File: src/rtl/uart_pkg.sv
// Shared UART definitions: FSM state encoding, data width and prescaler helper.
package uart_pkg;

    localparam int UART_DATA_BITS = 8;

    typedef enum logic [2:0] {
        IDLE   = 3'd0,
        START  = 3'd1,
        DATA   = 3'd2,
        PARITY = 3'd3,
        STOP   = 3'd4
    } rx_state_t;

    function automatic int prescale_div(input int clock_freq, input int baud_rate,
                                        input int oversample);
        return clock_freq / (baud_rate * oversample);
    endfunction

endpackage

File: src/rtl/uart_baud_gen.sv
// Sample-tick prescaler: one-clk tick every DIVIDE clocks, synchronous clear realigns the phase.
module uart_baud_gen #(
    parameter int DIVIDE = 1
) (
    input  logic clk,
    input  logic rst,
    input  logic clr,
    output logic tick
);

    localparam int CNT_W = (DIVIDE > 1) ? $clog2(DIVIDE) : 1;
    localparam logic [CNT_W-1:0] LAST = CNT_W'(DIVIDE - 1);

    logic [CNT_W-1:0] cnt_reg;

    always_ff @(posedge clk) begin
        if (rst || clr) begin
            cnt_reg <= '0;
        end else if (cnt_reg == LAST) begin
            cnt_reg <= '0;
        end else begin
            cnt_reg <= cnt_reg + CNT_W'(1);
        end
    end

    assign tick = (cnt_reg == LAST);

endmodule

File: src/rtl/uart_receiver.sv
// Oversampling 8N1 UART receiver with one-entry valid/ready holding register.
// Define UART_RX_PARITY_EN to receive 8E1/8O1 frames and get a parity_err output.
module uart_receiver
    import uart_pkg::*;
#(
    parameter int CLOCK_FREQ = 100_000_000,
    parameter int BAUD_RATE  = 9600,
    parameter int OVERSAMPLE = 16
`ifdef UART_RX_PARITY_EN
    ,
    parameter int PARITY_ODD = 0
`endif
) (
    input  logic       clk,
    input  logic       rst,
    input  logic       uart_rx,
    output logic [7:0] rx_data,
    output logic       rx_valid,
    input  logic       rx_ready,
    output logic       frame_err,
    output logic       overrun
`ifdef UART_RX_PARITY_EN
    ,
    output logic       parity_err
`endif
);

    localparam int DIVIDE = prescale_div(CLOCK_FREQ, BAUD_RATE, OVERSAMPLE);
    localparam int TICK_W = $clog2(OVERSAMPLE);
    localparam logic [TICK_W-1:0] HALF_BIT = TICK_W'(OVERSAMPLE / 2 - 1);
    localparam logic [TICK_W-1:0] FULL_BIT = TICK_W'(OVERSAMPLE - 1);
    localparam logic [2:0] LAST_BIT = 3'(UART_DATA_BITS - 1);

    logic rx_meta_reg, rx_s_reg;
    logic baud_clr, tick;

    rx_state_t                 state_reg, state_next;
    logic [TICK_W-1:0]         tick_cnt_reg, tick_cnt_next;
    logic [2:0]                bit_cnt_reg, bit_cnt_next;
    logic [UART_DATA_BITS-1:0] shift_reg, shift_next;
    logic                      wait_high_reg, wait_high_next;
    logic                      done_reg, done_next;
    logic                      frame_err_next;
`ifdef UART_RX_PARITY_EN
    logic                      parity_bit_reg, parity_bit_next;
    logic                      parity_err_next;
    logic                      parity_bad;

    assign parity_bad = (^{shift_reg, parity_bit_reg}) != (PARITY_ODD != 0);
`endif

    always_ff @(posedge clk) begin
        if (rst) begin
            rx_meta_reg <= 1'b1;
            rx_s_reg    <= 1'b1;
        end else begin
            rx_meta_reg <= uart_rx;
            rx_s_reg    <= rx_meta_reg;
        end
    end

    uart_baud_gen #(
        .DIVIDE (DIVIDE)
    ) u_baud_gen (
        .clk  (clk),
        .rst  (rst),
        .clr  (baud_clr),
        .tick (tick)
    );

    always_ff @(posedge clk) begin
        if (rst) begin
            state_reg      <= IDLE;
            tick_cnt_reg   <= '0;
            bit_cnt_reg    <= '0;
            shift_reg      <= '0;
            wait_high_reg  <= 1'b0;
            done_reg       <= 1'b0;
            frame_err      <= 1'b0;
`ifdef UART_RX_PARITY_EN
            parity_bit_reg <= 1'b0;
            parity_err     <= 1'b0;
`endif
        end else begin
            state_reg      <= state_next;
            tick_cnt_reg   <= tick_cnt_next;
            bit_cnt_reg    <= bit_cnt_next;
            shift_reg      <= shift_next;
            wait_high_reg  <= wait_high_next;
            done_reg       <= done_next;
            frame_err      <= frame_err_next;
`ifdef UART_RX_PARITY_EN
            parity_bit_reg <= parity_bit_next;
            parity_err     <= parity_err_next;
`endif
        end
    end

    always_comb begin
        state_next      = state_reg;
        tick_cnt_next   = tick_cnt_reg;
        bit_cnt_next    = bit_cnt_reg;
        shift_next      = shift_reg;
        wait_high_next  = wait_high_reg;
        done_next       = 1'b0;
        frame_err_next  = 1'b0;
        baud_clr        = 1'b0;
`ifdef UART_RX_PARITY_EN
        parity_bit_next = parity_bit_reg;
        parity_err_next = 1'b0;
`endif
        case (state_reg)
            IDLE: begin
                // Holding the prescaler in clear while idle aligns ticks to the start edge.
                baud_clr      = 1'b1;
                tick_cnt_next = '0;
                bit_cnt_next  = '0;
                if (wait_high_reg) begin
                    if (rx_s_reg) wait_high_next = 1'b0;
                end else if (!rx_s_reg) begin
                    state_next = START;
                end
            end
            START: begin
                if (tick) begin
                    if (tick_cnt_reg == HALF_BIT) begin
                        tick_cnt_next = '0;
                        state_next    = rx_s_reg ? IDLE : DATA;
                    end else begin
                        tick_cnt_next = tick_cnt_reg + TICK_W'(1);
                    end
                end
            end
            DATA: begin
                if (tick) begin
                    if (tick_cnt_reg == FULL_BIT) begin
                        tick_cnt_next = '0;
                        shift_next    = {rx_s_reg, shift_reg[UART_DATA_BITS-1:1]};
                        bit_cnt_next  = bit_cnt_reg + 3'd1;
                        if (bit_cnt_reg == LAST_BIT) begin
`ifdef UART_RX_PARITY_EN
                            state_next = PARITY;
`else
                            state_next = STOP;
`endif
                        end
                    end else begin
                        tick_cnt_next = tick_cnt_reg + TICK_W'(1);
                    end
                end
            end
`ifdef UART_RX_PARITY_EN
            PARITY: begin
                if (tick) begin
                    if (tick_cnt_reg == FULL_BIT) begin
                        tick_cnt_next   = '0;
                        parity_bit_next = rx_s_reg;
                        state_next      = STOP;
                    end else begin
                        tick_cnt_next = tick_cnt_reg + TICK_W'(1);
                    end
                end
            end
`endif
            STOP: begin
                if (tick) begin
                    if (tick_cnt_reg == FULL_BIT) begin
                        tick_cnt_next = '0;
                        state_next    = IDLE;
                        if (!rx_s_reg) begin
                            frame_err_next = 1'b1;
                            wait_high_next = 1'b1;
                        end
`ifdef UART_RX_PARITY_EN
                        else if (parity_bad) begin
                            parity_err_next = 1'b1;
                        end
`endif
                        else begin
                            done_next = 1'b1;
                        end
                    end else begin
                        tick_cnt_next = tick_cnt_reg + TICK_W'(1);
                    end
                end
            end
            default: state_next = IDLE;
        endcase
    end

    // A completed byte may replace the held one only if it is empty or being consumed now.
    always_ff @(posedge clk) begin
        if (rst) begin
            rx_data  <= '0;
            rx_valid <= 1'b0;
            overrun  <= 1'b0;
        end else begin
            overrun <= 1'b0;
            if (done_reg) begin
                if (!rx_valid || rx_ready) begin
                    rx_data  <= shift_reg;
                    rx_valid <= 1'b1;
                end else begin
                    overrun <= 1'b1;
                end
            end else if (rx_valid && rx_ready) begin
                rx_valid <= 1'b0;
            end
        end
    end

endmodule
File: config.mk
export PLATFORM = ihp-sg13g2
export DESIGN_NAME = uart_receiver
export DESIGN_NICKNAME = d
export VERILOG_FILES = /design/src/rtl/uart_pkg.sv /design/src/rtl/uart_baud_gen.sv /design/src/rtl/uart_receiver.sv
export SDC_FILE = /design/constraint.sdc
export NUM_CORES = 1
export LEC_CHECK = 0
export CORE_MARGIN = 20
export CORE_UTILIZATION = 45
export DETAILED_ROUTE_END_ITERATION = 6
export DONT_BUFFER_PORTS = 1
export GPL_ROUTABILITY_DRIVEN = 0
export SKIP_LAST_GASP = 1
export SLEW_MARGIN = 25
export SYNTH_ARGS = -nofsm -noshare
export SYNTH_HDL_FRONTEND = slang
export SYNTH_SLANG_ARGS = --single-unit
File: constraint.sdc
create_clock -name clk -period 2 [get_ports clk]
set_input_delay 0.2 -clock clk [delete_from_list [all_inputs] [get_ports clk]]
set_output_delay 0.2 -clock clk [all_outputs]
set_load 0.005 [all_outputs]
==> summary.txt, run 1 <==
Run status
  • Outcome: finished, final reports clean

Routing
  • Drt total wl: 5770 microns
  • DR WL Metal3: 2470 microns
  • Wire length per cell: 19.4 microns
  • Routed vias: 1694
  • Vias/cell: 5.68
  • Detailed Route Iter0 Violations: 130
  • DRC viols: 0
  • Metal4 wire length: 67 microns
  • DRT Pass-1 Iters: 4
  • Antenna Nets Post-Route: 0
  • Metal2 Wirelength: 3240 microns

Die
  • Die Wd: 135 microns
  • Die Ht: 135 microns
  • Initial Utilization: 47.2%
  • Core Region: 8530 sq um
  • IO Count: 15
  • Die area: 18100 sq um
  • Tap Cells: 0
  • Row count: 24

Yosys
  • Warnings from Yosys: 1
  • Netlist cell types: 33
  • Register bit total from synthesis: 43
  • Cell Area, Synth: 4030 sq um
  • Mapped Cells: 248
  • Post-Syn Area per Cell: 16.3 sq um
  • Sequential area share after synthesis: 52.3%
  • Main flop type after synthesis: dfrbpq_1

Critical path
  • CP top delay family: simple AND/OR/NAND/NOR gates
  • Critical path, cell by cell: nor2b_2 -> nand3_1 -> buf_1 -> nor3_2 -> nand2_1 -> a21oi_1
  • Worst path depth: 6
  • Critical path type: reg2reg
  • Slowest CP cell: nand3_1
  • CP Max Fanout: 8
  • CP endpoint kind: flop
  • Worst R2R Path Depth: 6
  • WP buf/inv: 1
  • WP data arrival: 1490 ps
  • Worst Setup Start Kind: flop
  • Critical Path Max Stage Delay: 260 ps
  • Worst EP required: 2100 ps

GRT
  • First-pass GRT wire length: 9700 microns
  • Final global-route overflow total: 0
  • Initial antenna violation count: 0
  • Largest net degree at the start of global routing: 34
  • Vias in the first global route: 1722
  • GRT Total Usage: 4.73%

STA
  • RSZ-0062 raised after global routing: false
  • Max-fanout violation count: 0
  • Fin. Hold Viols: 0
  • Fmax achieved: 0.721 GHz
  • Slew headroom: 89.0%
  • Final min period: 1390 ps
  • Period utilization: 69.4%
  • Fin. max-slew vios: 0
  • TNS Setup: 0 ps
  • Slew @ Worst Pin: 276 ps
  • Clock Skews: 3.81 ps
  • Final setup viols: 0

Final layout
  • Area grow syn2layout: 9.09%
  • Fillers: 497
  • Final Non-Filler Cells: 298
  • Fraction of layout cells with a size suffix above 1: 5.03%
  • ANT cells: 0
  • Final core occ: 51.5%
  • Largest register FFs: 10
  • Commonest non-fill, non-tap cell in the layout: nand2_1
  • Most frequent cells in the layout: nand2_1, dfrbpq_1, tiehi
  • Nets@finish: 299

Clock tree
  • H-tree levels: 3
  • Later-pin clock latency in the skew report: 230 ps
  • Post-CTS Hold Buffers: 0
  • Post-CTS resize count: 0
  • Post-CTS setup repair buffer count: 0
  • CTS tree: built
  • Clock root buffer: buf_4
  • Sink Count: 43
  • CTS Buf Count: 9
  • Worst-path clk slew: 40 ps
  • CTS Buffer Depth: 2

Place
  • PortBufs: 0
  • Dpl hpwl: 4290 microns
  • Post-Place Cells: 284

Hold path
  • Hold Path Depth: 1
  • Hold WC Path Type: in2reg

Job
  • Maxcap violations: 0

Power and ir drop
  • VDD IR max: 3.10 mV
  • Pwr dens: 351 nW/um^2
  • Lkg Pwr: 268 nW
stage by stage:
stage	total power, mW	hold WS [ps]	instance area (sq um)	setup slack (ps)
4_1_cts	1.56	14.2	4400	606
6_report	1.54	23.9	4400	612
5_1_grt	1.59	11.5	4400	464
3_3_place_gp	1.20	266	4240	684
3_5_place_dp	1.20	266	4240	625
2_1_floorplan	1.20	262	4340	923
final cells by class:
class	instances	area, sq um	share of cell area, %
flip-flops and latches	43	2110	47.9
multi-input cells	182	1720	39.1
tie cells	43	312	7.10
clock buffers	9	131	2.97
repair buffers	9	65.3	1.49
inverters	7	38.1	0.866
clock inverters	5	27.2	0.619
power by group:
part           internal [mW]  switching [mW]  total (mW)
logic                0.00503          0.0195      0.0246
registers               1.16         0.00220        1.16
clock network          0.173           0.183       0.356
total                   1.34           0.205        1.54
cells in the mapped netlist (3+ instances only):
| cell type | n | share of area (%) |
|---|---|---|
| a21o_1 | 3 | 0.95 |
| a21oi_1 | 29 | 6.5 |
| and3_1 | 3 | 0.95 |
| buf_1 | 7 | 1.3 |
| buf_4 | 7 | 2.5 |
| dfrbpq_1 | 43 | 52 |
| inv_1 | 7 | 0.95 |
| nand2_1 | 45 | 8.1 |
| nand2b_1 | 9 | 2.0 |
| nand3_1 | 8 | 1.8 |
| nand4_1 | 6 | 1.6 |
| nor2_1 | 13 | 2.3 |
| nor2b_1 | 4 | 0.90 |
| nor3_1 | 13 | 2.9 |
| nor4_1 | 11 | 3.0 |
| o21ai_1 | 8 | 1.8 |
| or2_1 | 4 | 0.90 |
| xor2_1 | 6 | 2.2 |
path summary, 6_finish.rpt:
check	from	to	slack, ps
max	u_baud_gen.cnt_reg[7]$_SDFF_PP0_	shift_reg[2]$_SDFFE_PP0P_	610
min	rst	wait_high_reg$_SDFFE_PP0P_	20
max reg2reg	u_baud_gen.cnt_reg[7]$_SDFF_PP0_	shift_reg[2]$_SDFFE_PP0P_	610
min reg2reg	rx_meta_reg$_SDFF_PP1_	rx_s_reg$_SDFF_PP1_	290
cells by family (layout without fill, tap and decap cells):
family	Yosys count	in the layout	synth area share (%)
AO/OA/AOI/OAI	42	42	9.90
XOR/XNOR	8	8	2.88
buffers and inverters	22	30	4.95
flip-flops	43	43	52.3
multiplexers	1	1	0.450
other	1	43	0.180
AND/OR/NAND/NOR	131	131	29.4
layer usage:
metal / part of all wire, % / global-route usage (%) / up-vias
Metal1: - / - / 941
Metal3: 43 / 7.06 / 17
Metal2: 56 / 12.6 / 736
Metal5: 0 / 0 / -
Metal4: 1.2 / 0 / 0
worst reg2reg max path, stage delays in order (launching register included):
cell	delay, ps
dfrbpq_1	220
nor2b_2	140
nand3_1	260
buf_1	200
nor3_2	260
nand2_1	100
a21oi_1	90
(Power assumes the default switching activity.)
==> run 2: changes to the inputs <==
==> constraint.sdc (replaced) <==
create_clock -name clk -period 1.4 [get_ports clk]
set_input_delay 0.14 -clock clk [delete_from_list [all_inputs] [get_ports clk]]
set_output_delay 0.14 -clock clk [all_outputs]
set_load 0.005 [all_outputs]
==> run 2 against run 1 <==
Against the previous run: sequential share of layout area decreased by 1.1 points; fmax up 7.0%; via count increased by 6.6%; sequential cell count is the same; largest power group unchanged; cell count grew 3.4%; setup slack got worse by 510 ps; highest routed layer unchanged; hold slack improved by 5.6 ps; clock skew up 3.8 ps; count of clock-buffer cells in the layout stayed put.
==> summary.txt, run 2 (same netlist as run 1, synthesis figures left out) <==
Run status
  • Outcome: finished, final reports clean

STA
  • Slew headroom: 91.7%
  • Max-fanout violation count: 0
  • Final min period: 1300 ps
  • Fmax achieved: 0.771 GHz
  • Fin. Hold Viols: 0
  • Clock Skews: 7.62 ps
  • Final setup viols: 0
  • Fin. max-slew vios: 0
  • Period utilization: 92.7%
  • Slew @ Worst Pin: 208 ps

Clock tree
  • CTS Buf Count: 9
  • Post-CTS resize count: 0
  • CTS Buffer Depth: 2
  • Worst-path clk slew: 50 ps
  • Sink Count: 43
  • H-tree levels: 3
  • CTS tree: built
  • Later-pin clock latency in the skew report: 220 ps
  • Clock root buffer: buf_4

Hold path
  • Hold Path Depth: 1
  • Hold WC Path Type: in2reg
  • Hold_sp: rst
  • Hold endpoint: rx_s_reg$_SDFF_PP1_

Critical path
  • Reg-to-Reg Start: u_baud_gen.cnt_reg[7]$_SDFF_PP0_
  • Reg-to-reg slack, setup: 100 ps
  • Worst R2R Path Depth: 7
  • Worst Setup Start Kind: flop
  • Critical path type: reg2reg
  • CP endpoint kind: flop
  • R2R Path End: wait_high_reg$_SDFFE_PP0P_
  • WP data arrival: 1390 ps
  • CP Max Fanout: 7
  • Worst EP required: 1500 ps

Routing
  • Drt total wl: 6210 microns
  • DRC viols: 0
  • Top layer in use: Metal4
  • Routed vias: 1806
  • Detailed Route Iter0 Violations: 85
  • Vias/cell: 5.86
  • Metal4 wire length: 256 microns
  • DR WL Metal3: 2600 microns
  • Metal2 Wirelength: 3360 microns
  • Wire length per cell: 20.2 microns
  • DRT Pass-1 Iters: 4
  • Antenna Nets Post-Route: 0

Power and ir drop
  • VDD IR max: 4.03 mV
  • Pwr dens: 494 nW/um^2
  • Lkg Pwr: 262 nW

Place
  • Dpl hpwl: 4540 microns
  • PortBufs: 0
  • Post-Place Cells: 287

Final layout
  • Nets@finish: 309
  • Final Non-Filler Cells: 308
  • Commonest non-fill, non-tap cell in the layout: nand2_1
  • ANT cells: 0
  • Most frequent cells in the layout: nand2_1, dfrbpq_1, tiehi
  • Area grow syn2layout: 11.7%
  • Fraction of layout cells with a size suffix above 1: 5.19%
  • Largest register FFs: 10
  • Final core occ: 52.8%

GRT
  • Initial antenna violation count: 0
  • Vias in the first global route: 1672
  • GRT Total Usage: 4.85%
  • Largest net degree at the start of global routing: 26
  • Final global-route overflow total: 0
  • First-pass GRT wire length: 9780 microns

Die
  • Die Ht: 135 microns
  • Initial Utilization: 47.2%
  • Tap Cells: 0
  • Core Region: 8530 sq um
  • Row count: 24
  • IO Count: 15
  • Die area: 18100 sq um
  • Die Wd: 135 microns

Job
  • Maxcap violations: 0
-- run 2: changes by cell type in the layout (fill, tap and decap cells not counted), sizes merged --
cell	delta
buf	+8
dlygate4sd3	+2
-- run 2: worst max-delay path: stages (launching register included) --
cell and delay, ps:
dfrbpq_1 220, nor2b_2 140, nand3_1 190, buf_1 190
buf_1 130, nor3_1 140, o21ai_1 90, a21oi_1 70
-- run 2: timing repair --
action,CTS,global route
hold buffers,1,1
setup buffers,0,1
setup endpoints to repair,0,8
endpoints found under the hold margin,25,1
-- run 2: stage by stage --
stage | power (mW) | cell area, sq um | setup WS, ps | hold WS (ps) | setup TNS [ps]
6_report | 2.23 | 4510 | 103 | 29.5 | 0
5_1_grt | 2.31 | 4510 | -2.00 | 3.91 | -2.00
4_1_cts | 2.24 | 4440 | 53.5 | 14.7 | 0
3_5_place_dp | 1.72 | 4260 | 89.6 | 211 | 0
3_3_place_gp | 1.72 | 4260 | 126 | 207 | 0
2_1_floorplan | 1.72 | 4340 | 323 | 245 | 0
-- run 2: power breakdown --
part           switching (mW)  internal (mW)
clock                   0.271          0.247
sequential            0.00344           1.66
combinational          0.0364         0.0127
total                   0.311           1.92
-- run 2: final cells by class --
| type | count | area (sq um) |
|---|---|---|
| Clock buffer | 9 | 131 |
| Clock inverter | 5 | 27.2 |
| Fill cell | 505 | 4030 |
| Inverter | 7 | 38.1 |
| Multi-Input combinational cell | 182 | 1720 |
| Sequential cell | 43 | 2110 |
| Tie cell | 43 | 312 |
| Timing Repair Buffer | 19 | 172 |
-- run 2: layer usage --
layer	vias up	GRT usage, %
Metal2	789	13.4
Metal4	0	0
Metal5	-	0
Metal1	966	-
Metal3	51	6.86
-- run 2: worst max path at each step --
stage                                                start                         end  slack (ps)  cells after the start
after floorplan           u_baud_gen.cnt_reg[7]$_SDFF_PP0_   shift_reg[6]$_SDFFE_PP0P_         320                      6
after global placement    u_baud_gen.cnt_reg[7]$_SDFF_PP0_   shift_reg[1]$_SDFFE_PP0P_         130                      6
after detailed placement  u_baud_gen.cnt_reg[7]$_SDFF_PP0_   shift_reg[1]$_SDFFE_PP0P_          90                      6
after CTS                 u_baud_gen.cnt_reg[7]$_SDFF_PP0_   shift_reg[4]$_SDFFE_PP0P_          50                      6
after global routing      u_baud_gen.cnt_reg[7]$_SDFF_PP0_  wait_high_reg$_SDFFE_PP0P_          -2                      7
final                     u_baud_gen.cnt_reg[7]$_SDFF_PP0_  wait_high_reg$_SDFFE_PP0P_         100                      7
